**config.mk**
```make
export PLATFORM = ihp-sg13g2
export DESIGN_NAME = gte_bist
export DESIGN_NICKNAME = d
export VERILOG_FILES = /design/src/rtl/gte_bist_pkg.sv /design/src/rtl/gte_ref.sv /design/src/rtl/gte_bist.sv
export SDC_FILE = /design/constraint.sdc
export NUM_CORES = 1
export LEC_CHECK = 0
export BUFFER_PORTS_ARGS = -buffer_cell sg13g2_buf_4
export CELL_PAD_IN_SITES_DETAIL_PLACEMENT = 2
export CELL_PAD_IN_SITES_GLOBAL_PLACEMENT = 2
export CORE_MARGIN = 35
export CORE_UTILIZATION = 33
export CTS_CLUSTER_DIAMETER = 60
export DETAILED_ROUTE_END_ITERATION = 6
export PLACE_DENSITY = 0.78
export SLEW_MARGIN = 20
export SYNTH_ARGS = -nofsm -noshare
export SYNTH_HDL_FRONTEND = slang
export SYNTH_SLANG_ARGS = --single-unit
```
**constraint.sdc**
```tcl
create_clock -name clk -period 1.4 [get_ports clk]
set_input_delay 0.14 -clock clk [delete_from_list [all_inputs] [get_ports clk]]
set_output_delay 0.14 -clock clk [all_outputs]
set_load 0.01 [all_outputs]
```
**src/rtl/gte_bist_pkg.sv**
```systemverilog
// Shared definitions for the comparator self-test controller.
// Holds the FSM state encoding and the default sweep parameters.
package gte_bist_pkg;

  localparam int unsigned DEF_WIDTH  = 6;
  localparam int unsigned DEF_SETTLE = 1;
  localparam int unsigned DEF_ERR_W  = 16;

  typedef enum logic [1:0] {
    ST_IDLE   = 2'd0,
    ST_SETTLE = 2'd1,
    ST_CHECK  = 2'd2,
    ST_DONE   = 2'd3
  } state_t;

endpackage

```
**src/rtl/gte_ref.sv**
```systemverilog
// Golden combinational reference: unsigned a >= b.
// Kept standalone so other comparator checkers can reuse it.
module gte_ref #(
  parameter int unsigned WIDTH = 6
) (
  input  logic [WIDTH-1:0] i_a,
  input  logic [WIDTH-1:0] i_b,
  output logic             o_gte_c
);

  assign o_gte_c = (i_a >= i_b);

endmodule

```
**src/rtl/gte_bist.sv**
```systemverilog
// Exhaustive sweep self-test for a WIDTH-bit GTE comparator: drives {a,b},
// checks dut_gte against gte_ref, counts mismatches and captures the first one.
module gte_bist
  import gte_bist_pkg::*;
#(
  parameter int unsigned WIDTH  = DEF_WIDTH,
  parameter int unsigned SETTLE = DEF_SETTLE,
  parameter int unsigned ERR_W  = DEF_ERR_W
) (
  input  logic             clk,
  input  logic             reset_n,
  input  logic             start,
  output logic [WIDTH-1:0] a,
  output logic [WIDTH-1:0] b,
  input  logic             dut_gte,
  output logic             busy,
  output logic             done,
  output logic             pass,
  output logic [ERR_W-1:0] err_cnt,
  output logic [WIDTH-1:0] fail_a,
  output logic [WIDTH-1:0] fail_b,
  output logic             fail_vld
);

  localparam int unsigned VEC_W = 2 * WIDTH;
  localparam int unsigned SET_W = (SETTLE > 1) ? $clog2(SETTLE) : 1;
  localparam logic [SET_W-1:0] SET_LAST = SET_W'(SETTLE - 1);

  state_t             r_state;
  logic [WIDTH-1:0]   r_a;
  logic [WIDTH-1:0]   r_b;
  logic [WIDTH-1:0]   r_fail_a;
  logic [WIDTH-1:0]   r_fail_b;
  logic [SET_W-1:0]   r_settle;
  logic [ERR_W-1:0]   r_err_cnt;
  logic               r_busy;
  logic               r_done;
  logic               r_fail_vld;

  logic               w_ref_gte;
  logic               w_mismatch;
  logic               w_last_vec;
  logic [VEC_W-1:0]   w_vec_nxt;

  gte_ref #(.WIDTH(WIDTH)) u_ref (
    .i_a     (r_a),
    .i_b     (r_b),
    .o_gte_c (w_ref_gte)
  );

  assign w_mismatch = (dut_gte != w_ref_gte);
  assign w_last_vec = &{r_a, r_b};
  assign w_vec_nxt  = {r_a, r_b} + VEC_W'(1);

  // Sweep FSM; the {a,b} wrap point is the sole terminator.
  always_ff @(posedge clk or negedge reset_n) begin
    if (!reset_n) begin
      r_state    <= ST_IDLE;
      r_a        <= '0;
      r_b        <= '0;
      r_fail_a   <= '0;
      r_fail_b   <= '0;
      r_settle   <= '0;
      r_err_cnt  <= '0;
      r_busy     <= 1'b0;
      r_done     <= 1'b0;
      r_fail_vld <= 1'b0;
    end else begin
      case (r_state)
        ST_IDLE, ST_DONE: begin
          if (start) begin
            r_state    <= ST_SETTLE;
            r_a        <= '0;
            r_b        <= '0;
            r_settle   <= '0;
            r_err_cnt  <= '0;
            r_fail_vld <= 1'b0;
            r_fail_a   <= '0;
            r_fail_b   <= '0;
            r_busy     <= 1'b1;
            r_done     <= 1'b0;
          end
        end
        ST_SETTLE: begin
          if (r_settle == SET_LAST) begin
            r_settle <= '0;
            r_state  <= ST_CHECK;
          end else begin
            r_settle <= r_settle + SET_W'(1);
          end
        end
        ST_CHECK: begin
          if (w_mismatch) begin
            if (r_err_cnt != '1) begin
              r_err_cnt <= r_err_cnt + ERR_W'(1);
            end
            if (!r_fail_vld) begin
              r_fail_vld <= 1'b1;
              r_fail_a   <= r_a;
              r_fail_b   <= r_b;
            end
          end
          if (w_last_vec) begin
            r_state <= ST_DONE;
            r_busy  <= 1'b0;
            r_done  <= 1'b1;
          end else begin
            {r_a, r_b} <= w_vec_nxt;
            r_state    <= ST_SETTLE;
          end
        end
      endcase
    end
  end

  assign a        = r_a;
  assign b        = r_b;
  assign busy     = r_busy;
  assign done     = r_done;
  assign err_cnt  = r_err_cnt;
  assign fail_a   = r_fail_a;
  assign fail_b   = r_fail_b;
  assign fail_vld = r_fail_vld;
  assign pass     = r_done && (r_err_cnt == '0);

endmodule

```
==> results.ini, run 1 <==
[global_route]
gr-usage-metal2_pct = 12.97
use_metal3_pct = 7.501
grt_start_max_net_pins = 9
grt_overflow = 0
grt_usage_pct = 4.987
grt_first_pass_wirelength_um = 19450
antenna_found_initial = 0
grt_use_metal4_pct = 0.06376
grt_pass1_vias = 2717
busiest_layer = Metal2

[worst_hold_path]
min_to = r_state[0]$_DFFE_PN0P_
min_path_cells = 2
hold_class = in2reg
min-delay-start = start

[timing]
slew_headroom_pct = 90.98
hold_violations = 0
layout_worst_path_cycle_share_pct = 113.8
tightest_slew_ps = 226.3
setup_viol = 29
finClkSkew_ps = 8.368
drv_fanout = 0
slew_viol_final = 0
min_period_ps = 1594
setup_ws_ps = -193.7
fmax_mhz = 627.5
rsz0062_at_grt = true

[setup_path]
arrival_ps = 1710
cp_max_fo = 7
critPathCaptureType = flop
r2r-end = fail_b[0]$_DFFE_PN0P_
critPathTopFamily = compound AO/OA/AOI/OAI gates
worstRegToRegCells = 9
path_depth = 9
slowest_delay_ps = 220
worstPathCellList = inv_1 -> a221oi_1 -> buf_1 -> a21o_1 -> a221oi_1 -> o21ai_1 -> a21oi_2 -> buf_8 -> mux2_1
path_common_cell = a221oi_1
worstReg2RegStart = b[2]$_DFFE_PN0P_
cp_num_buf_inv = 3
reg2reg_slack_ps = -190
cp-start-kind = flop
setup.worst_path.class = reg2reg
cpMaxStageDelayCell = dfrbpq_2
required_ps = 1510

[routing]
drcViolationCount = 0
wire_per_inst_um = 33.01
vias = 2564
first_iter_violations = 135
ant_nets = 0
drtPass1Iterations = 4
drt-total-wl_um = 13500
via_per_inst = 6.269

[placed_design]
dp_hpwl_um = 10210
place_congestion = 0.4895
portBuffers = 47
dp_slack_ps = -86.98

[power]
leakage_nw = 477.8
ir_worst_vdd_uv = 4994
power_density_mw_per_mm2 = 433.1

[final_layout]
nets = 408
fillers = 854
drive_gt1_share_pct = 25.67
final_cell_mix = 62 x buf_4, 59 x buf_1, 47 x o21ai_1, 40 x dfrbpq_1, 19 x nor2_1
area_delta_synth_final_pct = 35.19
diodes = 0
fin_util_pct = 46.16
layout_commonest_cell = buf_4

[status]
outcome = complete, but fails checks
violations = setup timing

[synth]
yosysWarnings = 1
synth_cells = 275
synth_top_area_share_pct = 48.82
syn_area_mm2 = 0.004516
ys_seq_elements = 45
avgSynthCellArea_um2 = 16.42
post_synth_num_cell_types = 33
synthTopCellsByArea = dfrbpq_1 49%, o21ai_1 9.4%, mux2_1 4.0%
syn-num-nets = 279
ys_seq_area_share_pct = 48.82
synth_top_cell_by_area = dfrbpq_1

[cts]
holdBufCountCts = 0
cts_buffers = 9
cts_root_buffer = buf_4
insertion_delay_ps = 240
clkSinkCount = 45
clk_pin_slew_worst_paths_ps = 50
cts.path.max_buffers = 2
htree_levels = 3
cts_tree = built

[die]
die_h_um = 187.0
tap_cells = 0
coreArea_mm2 = 0.01323
row_count = 30
dieArea_mm2 = 0.03496
die_x_um = 187.0
ios = 48
start_util_pct = 34.14

[flow_run]
drv_cap = 0

## timing repair
action | in CTS | in global routing
setup endpoints to repair | 31 | 40
pin swaps | 9 | 12
gates resized for setup | 9 | 19
setup buffers | 4 | 9
## cell families (layout without fill, tap and decap cells)
family	Yosys count	count (layout)	share of synthesized area, %
mux	12	12	4.902
flops	45	45	48.82
buf+inv	22	156	4.259
compound gates	75	75	15.87
simple gates	114	114	23.91
xor+xnor	7	7	2.250
## cell usage after synthesis (all sizes together)
library cell / instances
nand2b: 13
nand3b: 5
nor4: 8
nand2: 16
a22oi: 1
and3: 3
or4: 3
nor2b: 3
mux2: 12
or3: 2
buf: 11
nor2: 20
a221oi: 2
nor3: 3
o21ai: 47
a21oi: 20
nand4: 9
a21o: 5
and2: 18
inv: 11
and4: 2
xor2: 4
dfrbpq: 45
nand3: 7
or2: 2
xnor2: 3
## worst reg2reg max path, delay by kind of cell (launching register included)
kind                   cells  stage delay [ps]
AOI/OAI and AO/OA          5              800
buffers and inverters      3              310
DFF                        1              220
muxes                      1              140
## registers in the layout, summed over array words and instances, names as in the netlist
name and flops:
fail_a 6, busy 1, err_cnt 16, r_state 2, a 6, fail_vld 1
b 6, done 1, fail_b 6
## routing by layer
metal   share of wire (%)  vias to the layer above  routed length [um]
Metal5               0.15                        -                  20
Metal1                  -                     1273                   -
Metal4                2.1                        5                 279
Metal2                 57                     1240                7667
Metal3                 41                       46                5534
## metrics by stage
step	setup TNS [ps]	std cells	hold slack, ps	area [um^2]	power (W)
floorplan	-95.14	275	237.0	4521	0.001900
global placement	-0.7475	381	286.9	5668	0.002046
detailed placement	-1462	381	299.9	5668	0.002060
CTS	-1459	401	92.91	5948	0.002643
global route	-8008	409	75.24	6105	0.002741
finish	-4965	409	102.4	6105	0.002644
## power by group
group | total, W | switching, W | internal (W)
clock | 0.000591 | 0.000315 | 0.000275
sequential | 0.00179 | 0.0000218 | 0.00176
combinational | 0.000268 | 0.000144 | 0.000123
## worst max-delay path by stage
stage,startpoint,end
floorplan,a[0]$_DFFE_PN0P_,fail_b[4]$_DFFE_PN0P_
global placement,a[0]$_DFFE_PN0P_,err_cnt[8]$_DFFE_PN0P_
detailed placement,a[0]$_DFFE_PN0P_,err_cnt[8]$_DFFE_PN0P_
CTS,a[0]$_DFFE_PN0P_,fail_b[0]$_DFFE_PN0P_
global route,b[2]$_DFFE_PN0P_,fail_b[0]$_DFFE_PN0P_
finish,b[2]$_DFFE_PN0P_,fail_b[0]$_DFFE_PN0P_
## area by class of cell
class	instances	area, um^2	area share, %
sequential	45	2214	36.26
clock inverter	3	16.33	0.2675
inverter	11	59.88	0.9807
multi-input combinational	208	2210	36.20
clock buffer	13	159.7	2.615
timing repair buffer	129	1446	23.69
No activity file was read; power rests on OpenSTA's default activity.
==> run 2: changes to the inputs <==
--- a/config.mk
+++ b/config.mk
@@ -13,6 +13,7 @@
 export CTS_CLUSTER_DIAMETER = 60
 export DETAILED_ROUTE_END_ITERATION = 6
 export PLACE_DENSITY = 0.78
+export SKIP_CTS_REPAIR_TIMING = 1
 export SLEW_MARGIN = 20
 export SYNTH_ARGS = -nofsm -noshare
 export SYNTH_HDL_FRONTEND = slang
==> results.ini, run 2 (synthesis results as in run 1) <==
[status]
outcome = complete, but fails checks
violations = setup timing

[setup_path]
r2r-end = err_cnt[11]$_DFFE_PN0P_
critPathTopFamily = compound AO/OA/AOI/OAI gates
cp-start-kind = flop
path_depth = 9  ; unchanged
cp_num_buf_inv = 2  ; -1
cp_max_fo = 3  ; -4
crit_end = err_cnt[11]$_DFFE_PN0P_
worstRegToRegCells = 9  ; unchanged
critPathCaptureType = flop
worstReg2RegStart = a[0]$_DFFE_PN0P_
worstPathCellList = nand2b_2 -> a221oi_1 -> buf_1 -> a21o_1 -> a221oi_1 -> o21ai_1 -> and2_2 -> buf_2 -> o21ai_1
setup.worst_path.start = a[0]$_DFFE_PN0P_
reg2reg_slack_ps = -120  ; +80 ps
cpMaxStageDelayCell = a221oi_1
arrival_ps = 1640  ; -70 ps
slowest_delay_ps = 210  ; about the same
setup.worst_path.class = reg2reg
required_ps = 1520  ; about the same

[flow_run]
drv_cap = 0  ; unchanged

[die]
die_h_um = 187.0  ; unchanged
die_x_um = 187.0  ; unchanged
coreArea_mm2 = 0.01323  ; unchanged
tap_cells = 0  ; unchanged
dieArea_mm2 = 0.03496  ; unchanged
row_count = 30  ; unchanged
start_util_pct = 34.14  ; unchanged
ios = 48  ; unchanged

[final_layout]
diodes = 0  ; unchanged
area_delta_synth_final_pct = 33.31
fillers = 870  ; +1.9%
layout_commonest_cell = buf_4
drive_gt1_share_pct = 24.94  ; -0.73 points
largest_register_ffs = 16  ; unchanged
seq_area_mm2 = 0.002212  ; about the same
multi_input_area_mm2 = 0.002199  ; -0.49%
nets = 400  ; -2.0%
final_cell_mix = 63 x buf_4, 54 x buf_1, 47 x o21ai_1, 41 x dfrbpq_1, 19 x nor2_1

[power]
leakage_nw = 479.1  ; +0.26%
power_density_mw_per_mm2 = 439.9  ; +1.6%
ir_worst_vdd_uv = 5429  ; +8.7%

[timing]
slew_headroom_pct = 90.72  ; -0.25 points
layout_worst_path_cycle_share_pct = 108.5  ; -5.4 points
tightest_slew_ps = 232.6  ; +6.342 ps
drv_fanout = 0  ; unchanged
setup_ws_ps = -118.4  ; +75.31 ps
hold_violations = 0  ; unchanged
slew_viol_final = 0  ; unchanged
setup_tns_ps = -2794  ; +2171 ps
min_period_ps = 1518  ; -75.31 ps
finClkSkew_ps = 8.131  ; -0.2367 ps
fmax_mhz = 658.6  ; +5.0%
setup_viol = 29  ; unchanged
rsz0062_at_grt = true

[global_route]
grt_start_max_net_pins = 9  ; unchanged
grt_pass1_vias = 2687  ; -1.1%
gr-usage-metal2_pct = 12.83  ; -0.14 points
use_metal3_pct = 7.471  ; -0.030 points
grt_overflow = 0  ; unchanged
grt_usage_pct = 4.933  ; -0.054 points
grt_first_pass_wirelength_um = 19220  ; -1.2%
busiest_layer = Metal2
grt_use_metal4_pct = 0  ; -0.064 points
antenna_found_initial = 0  ; unchanged

[routing]
drt-total-wl_um = 12920  ; -4.3%
drtPass1Iterations = 4  ; unchanged
first_iter_violations = 111  ; -18%
drcViolationCount = 0  ; unchanged
ant_nets = 0  ; unchanged
wire_per_inst_um = 32.23  ; -2.4%
vias = 2486  ; -3.0%
via_per_inst = 6.200  ; -1.1%

[cts]
insertion_delay_ps = 240  ; about the same
cts_tree = built
cts.path.max_buffers = 2  ; unchanged
cts_root_buffer = buf_4
htree_levels = 3  ; unchanged
cts_buffers = 9  ; unchanged
clkSinkCount = 45  ; unchanged
clk_pin_slew_worst_paths_ps = 50  ; about the same

[worst_hold_path]
hold_class = in2reg

[placed_design]
place_congestion = 0.4895  ; unchanged
portBuffers = 47  ; unchanged
dp_hpwl_um = 10210  ; unchanged
dp_slack_ps = -86.98  ; unchanged

## run 2: cell count changes in the layout (fill, tap and decap cells not counted), sizes merged
cell  previous run  this run
buf            142       134
## run 2: how the worst min path moves through the flow
stage                           from                      to  slack, ps  depth (start not counted)
CTS                            start  r_state[0]$_DFFE_PN0P_         90                          2
global placement    busy$_DFFE_PN0P_        busy$_DFFE_PN0P_        290                          2
floorplan                    reset_n        a[1]$_DFFE_PN0P_        240                          0
global route                   start  r_state[0]$_DFFE_PN0P_         80                          2
finish                         start  r_state[0]$_DFFE_PN0P_        100                          2
detailed placement  busy$_DFFE_PN0P_        busy$_DFFE_PN0P_        300                          2
## run 2: per-stage QoR
stage	util (%)	total power (W)	cells	hold slack, ps	cell area (um^2)
global placement	42.85	0.002046	381	286.9	5668
CTS	44.18	0.002643	397	92.89	5844
finish	45.51	0.002648	401	100.0	6020
detailed placement	42.85	0.002060	381	299.9	5668
floorplan	-	0.001900	275	237.0	4521
global route	45.51	0.002736	401	78.85	6020
## run 2: area by class of cell
type | instances | area share (%)
Clock buffer | 13 | 2.652
Clock inverter | 3 | 0.2712
Inverter | 11 | 0.9946
Multi-Input combinational cell | 208 | 36.53
Sequential cell | 45 | 36.74
Timing Repair Buffer | 121 | 22.81
## run 2: power breakdown
group,internal (W),switching (W)
logic,0.000123,0.000142
registers,0.00177,0.0000218
clock network,0.000275,0.000319
total,0.00216,0.000484
## run 2: layer usage
metal   wire, um  share of wire [%]
Metal2      7347                 57
Metal3      5407                 42
Metal5         0                  0
Metal4       169                1.3
==> run 3: changes to the inputs <==
--- a/config.mk
+++ b/config.mk
@@ -9,10 +9,10 @@
 export CELL_PAD_IN_SITES_DETAIL_PLACEMENT = 2
 export CELL_PAD_IN_SITES_GLOBAL_PLACEMENT = 2
 export CORE_MARGIN = 35
-export CORE_UTILIZATION = 33
+export CORE_UTILIZATION = 31
 export CTS_CLUSTER_DIAMETER = 60
 export DETAILED_ROUTE_END_ITERATION = 6
-export PLACE_DENSITY = 0.78
+export PLACE_DENSITY = 0.74
 export SKIP_CTS_REPAIR_TIMING = 1
 export SLEW_MARGIN = 20
 export SYNTH_ARGS = -nofsm -noshare
==> results.ini, run 3 (synthesis results as in run 1) <==
[status]
outcome = complete, but fails checks
violations = setup timing

[setup_path]
slowest_delay_ps = 190  ; -20 ps
cpMaxStageDelayCell = dfrbpq_2
path_common_cell = a221oi_1
critPathCaptureType = flop
worstRegToRegCells = 9  ; unchanged
arrival_ps = 1660  ; +20 ps
worstPathCellList = nand2b_2 -> a221oi_1 -> buf_1 -> a21o_1 -> a221oi_1 -> o21ai_1 -> a21oi_2 -> buf_2 -> mux2_1
cp-start-kind = flop
required_ps = 1510  ; about the same
r2r-end = fail_b[5]$_DFFE_PN0P_
cp_num_buf_inv = 2  ; unchanged
worstReg2RegStart = a[0]$_DFFE_PN0P_
critPathTopFamily = compound AO/OA/AOI/OAI gates
cp_max_fo = 4  ; +1
setup.worst_path.class = reg2reg
reg2reg_slack_ps = -150  ; -30 ps

[timing]
hold_violations = 0  ; unchanged
setup_viol = 29  ; unchanged
slew_headroom_pct = 90.15  ; -0.57 points
setup_tns_ps = -2897  ; -103.2 ps
setup_ws_ps = -147.4  ; -29.00 ps
layout_worst_path_cycle_share_pct = 110.5  ; +2.1 points
finClkSkew_ps = 6.778  ; -1.354 ps
fmax_mhz = 646.2  ; -1.9%
drv_fanout = 0  ; unchanged
tightest_slew_ps = 247.0  ; +14.36 ps
min_period_ps = 1547  ; +29.00 ps
slew_viol_final = 0  ; unchanged
rsz0062_at_grt = true

[cts]
insertion_delay_ps = 240  ; about the same
cts.path.max_buffers = 2  ; unchanged
cts_root_buffer = buf_4
clkSinkCount = 45  ; unchanged
cts_tree = built
htree_levels = 3  ; unchanged
cts_buffers = 9  ; unchanged
clk_pin_slew_worst_paths_ps = 50  ; about the same

[die]
row_count = 31  ; +3.3%
coreArea_mm2 = 0.01412  ; +6.7%
start_util_pct = 31.99  ; -2.2 points
tap_cells = 0  ; unchanged
die_h_um = 190.7  ; +2.0%
ios = 48  ; unchanged
dieArea_mm2 = 0.03636  ; +4.0%
die_x_um = 190.7  ; +2.0%

[worst_hold_path]
min_to = r_state[0]$_DFFE_PN0P_
hold_class = in2reg
min_path_cells = 2  ; unchanged
min-delay-start = start

[global_route]
grt_usage_pct = 4.774  ; -0.16 points
grt_start_max_net_pins = 9  ; unchanged
antenna_found_initial = 0  ; unchanged
grt_overflow = 0  ; unchanged
grt_first_pass_wirelength_um = 19740  ; +2.7%
grt_pass1_vias = 2770  ; +3.1%

[final_layout]
nets = 416  ; +4.0%
fillers = 934  ; +7.4%
final_cell_mix = 72 x buf_1, 60 x buf_4, 47 x o21ai_1, 41 x dfrbpq_1, 19 x nor2_1
area_delta_synth_final_pct = 35.03
final_cells = 417  ; +4.0%
layout_commonest_cell = buf_1
multi_input_area_mm2 = 0.002195  ; -0.17%
seq_area_mm2 = 0.002212  ; unchanged
largest_register_ffs = 16  ; unchanged
diodes = 0  ; unchanged
fin_util_pct = 43.20  ; -2.3 points
drive_gt1_share_pct = 23.50  ; -1.4 points

[routing]
first_iter_violations = 80  ; -28%
drcViolationCount = 0  ; unchanged
drt-total-wl_um = 13310  ; +3.0%
wire_per_inst_um = 31.93  ; -0.94%
ant_nets = 0  ; unchanged
via_per_inst = 6.060  ; -2.3%
vias = 2527  ; +1.6%
drtPass1Iterations = 4  ; unchanged

[power]
ir_worst_vdd_uv = 8371  ; +54%
power_density_mw_per_mm2 = 432.9  ; -1.6%
leakage_nw = 529.9  ; +11%

[placed_design]
place_congestion = 0.4767  ; -2.6%
dp_hpwl_um = 10410  ; +1.9%
place_inst = 393  ; +3.1%
portBuffers = 47  ; unchanged

[flow_run]
drv_cap = 0  ; unchanged

[run 3: cell count changes in the layout (fill, tap and decap cells not counted), sizes merged]
cell,previous run,this run
buf,134,150
[run 3: stage by stage]
stage	power (W)	hold WS (ps)	setup WS (ps)	area (um^2)
final	0.002640	109.3	-147.4	6098
after global routing	0.002732	89.58	-251.8	6098
after detailed placement	0.002064	283.6	-111.3	5710
after CTS	0.002645	100.9	-175.6	5886
after global placement	0.002048	282.5	-32.26	5710
after floorplan	0.001900	237.0	-9.860	4521
[run 3: layout make-up]
class | instances | area share [%]
Clock inverter | 3 | 0.2678
Clock buffer | 13 | 2.618
Timing Repair Buffer | 137 | 23.86
Sequential cell | 45 | 36.27
Inverter | 11 | 0.9819
Multi-Input combinational cell | 208 | 36.00
[run 3: routing by layer]
metal / routed length (um) / track usage [%] / vias up
Metal1: - / - / 1299
Metal4: 72 / 0 / 0
Metal2: 7619 / 12.14 / 1210
Metal5: 0 / 0 / -
Metal3: 5622 / 7.433 / 18
[run 3: worst max-delay path by stage]
stage	from	end	slack, ps	cells after the start
finish	a[0]$_DFFE_PN0P_	fail_b[5]$_DFFE_PN0P_	-150	9
global route	a[0]$_DFFE_PN0P_	fail_b[5]$_DFFE_PN0P_	-250	8
CTS	a[0]$_DFFE_PN0P_	fail_b[5]$_DFFE_PN0P_	-180	8
detailed placement	a[0]$_DFFE_PN0P_	err_cnt[3]$_DFFE_PN0P_	-110	10
global placement	a[0]$_DFFE_PN0P_	fail_a[3]$_DFFE_PN0P_	-30	8
floorplan	a[0]$_DFFE_PN0P_	fail_b[4]$_DFFE_PN0P_	-10	8
[run 3: power breakdown]
group          internal [W]  total (W)  switching, W
clock network      0.000275   0.000588      0.000312
logic              0.000120   0.000270      0.000150
registers           0.00176    0.00178     0.0000183
total               0.00216    0.00264      0.000481
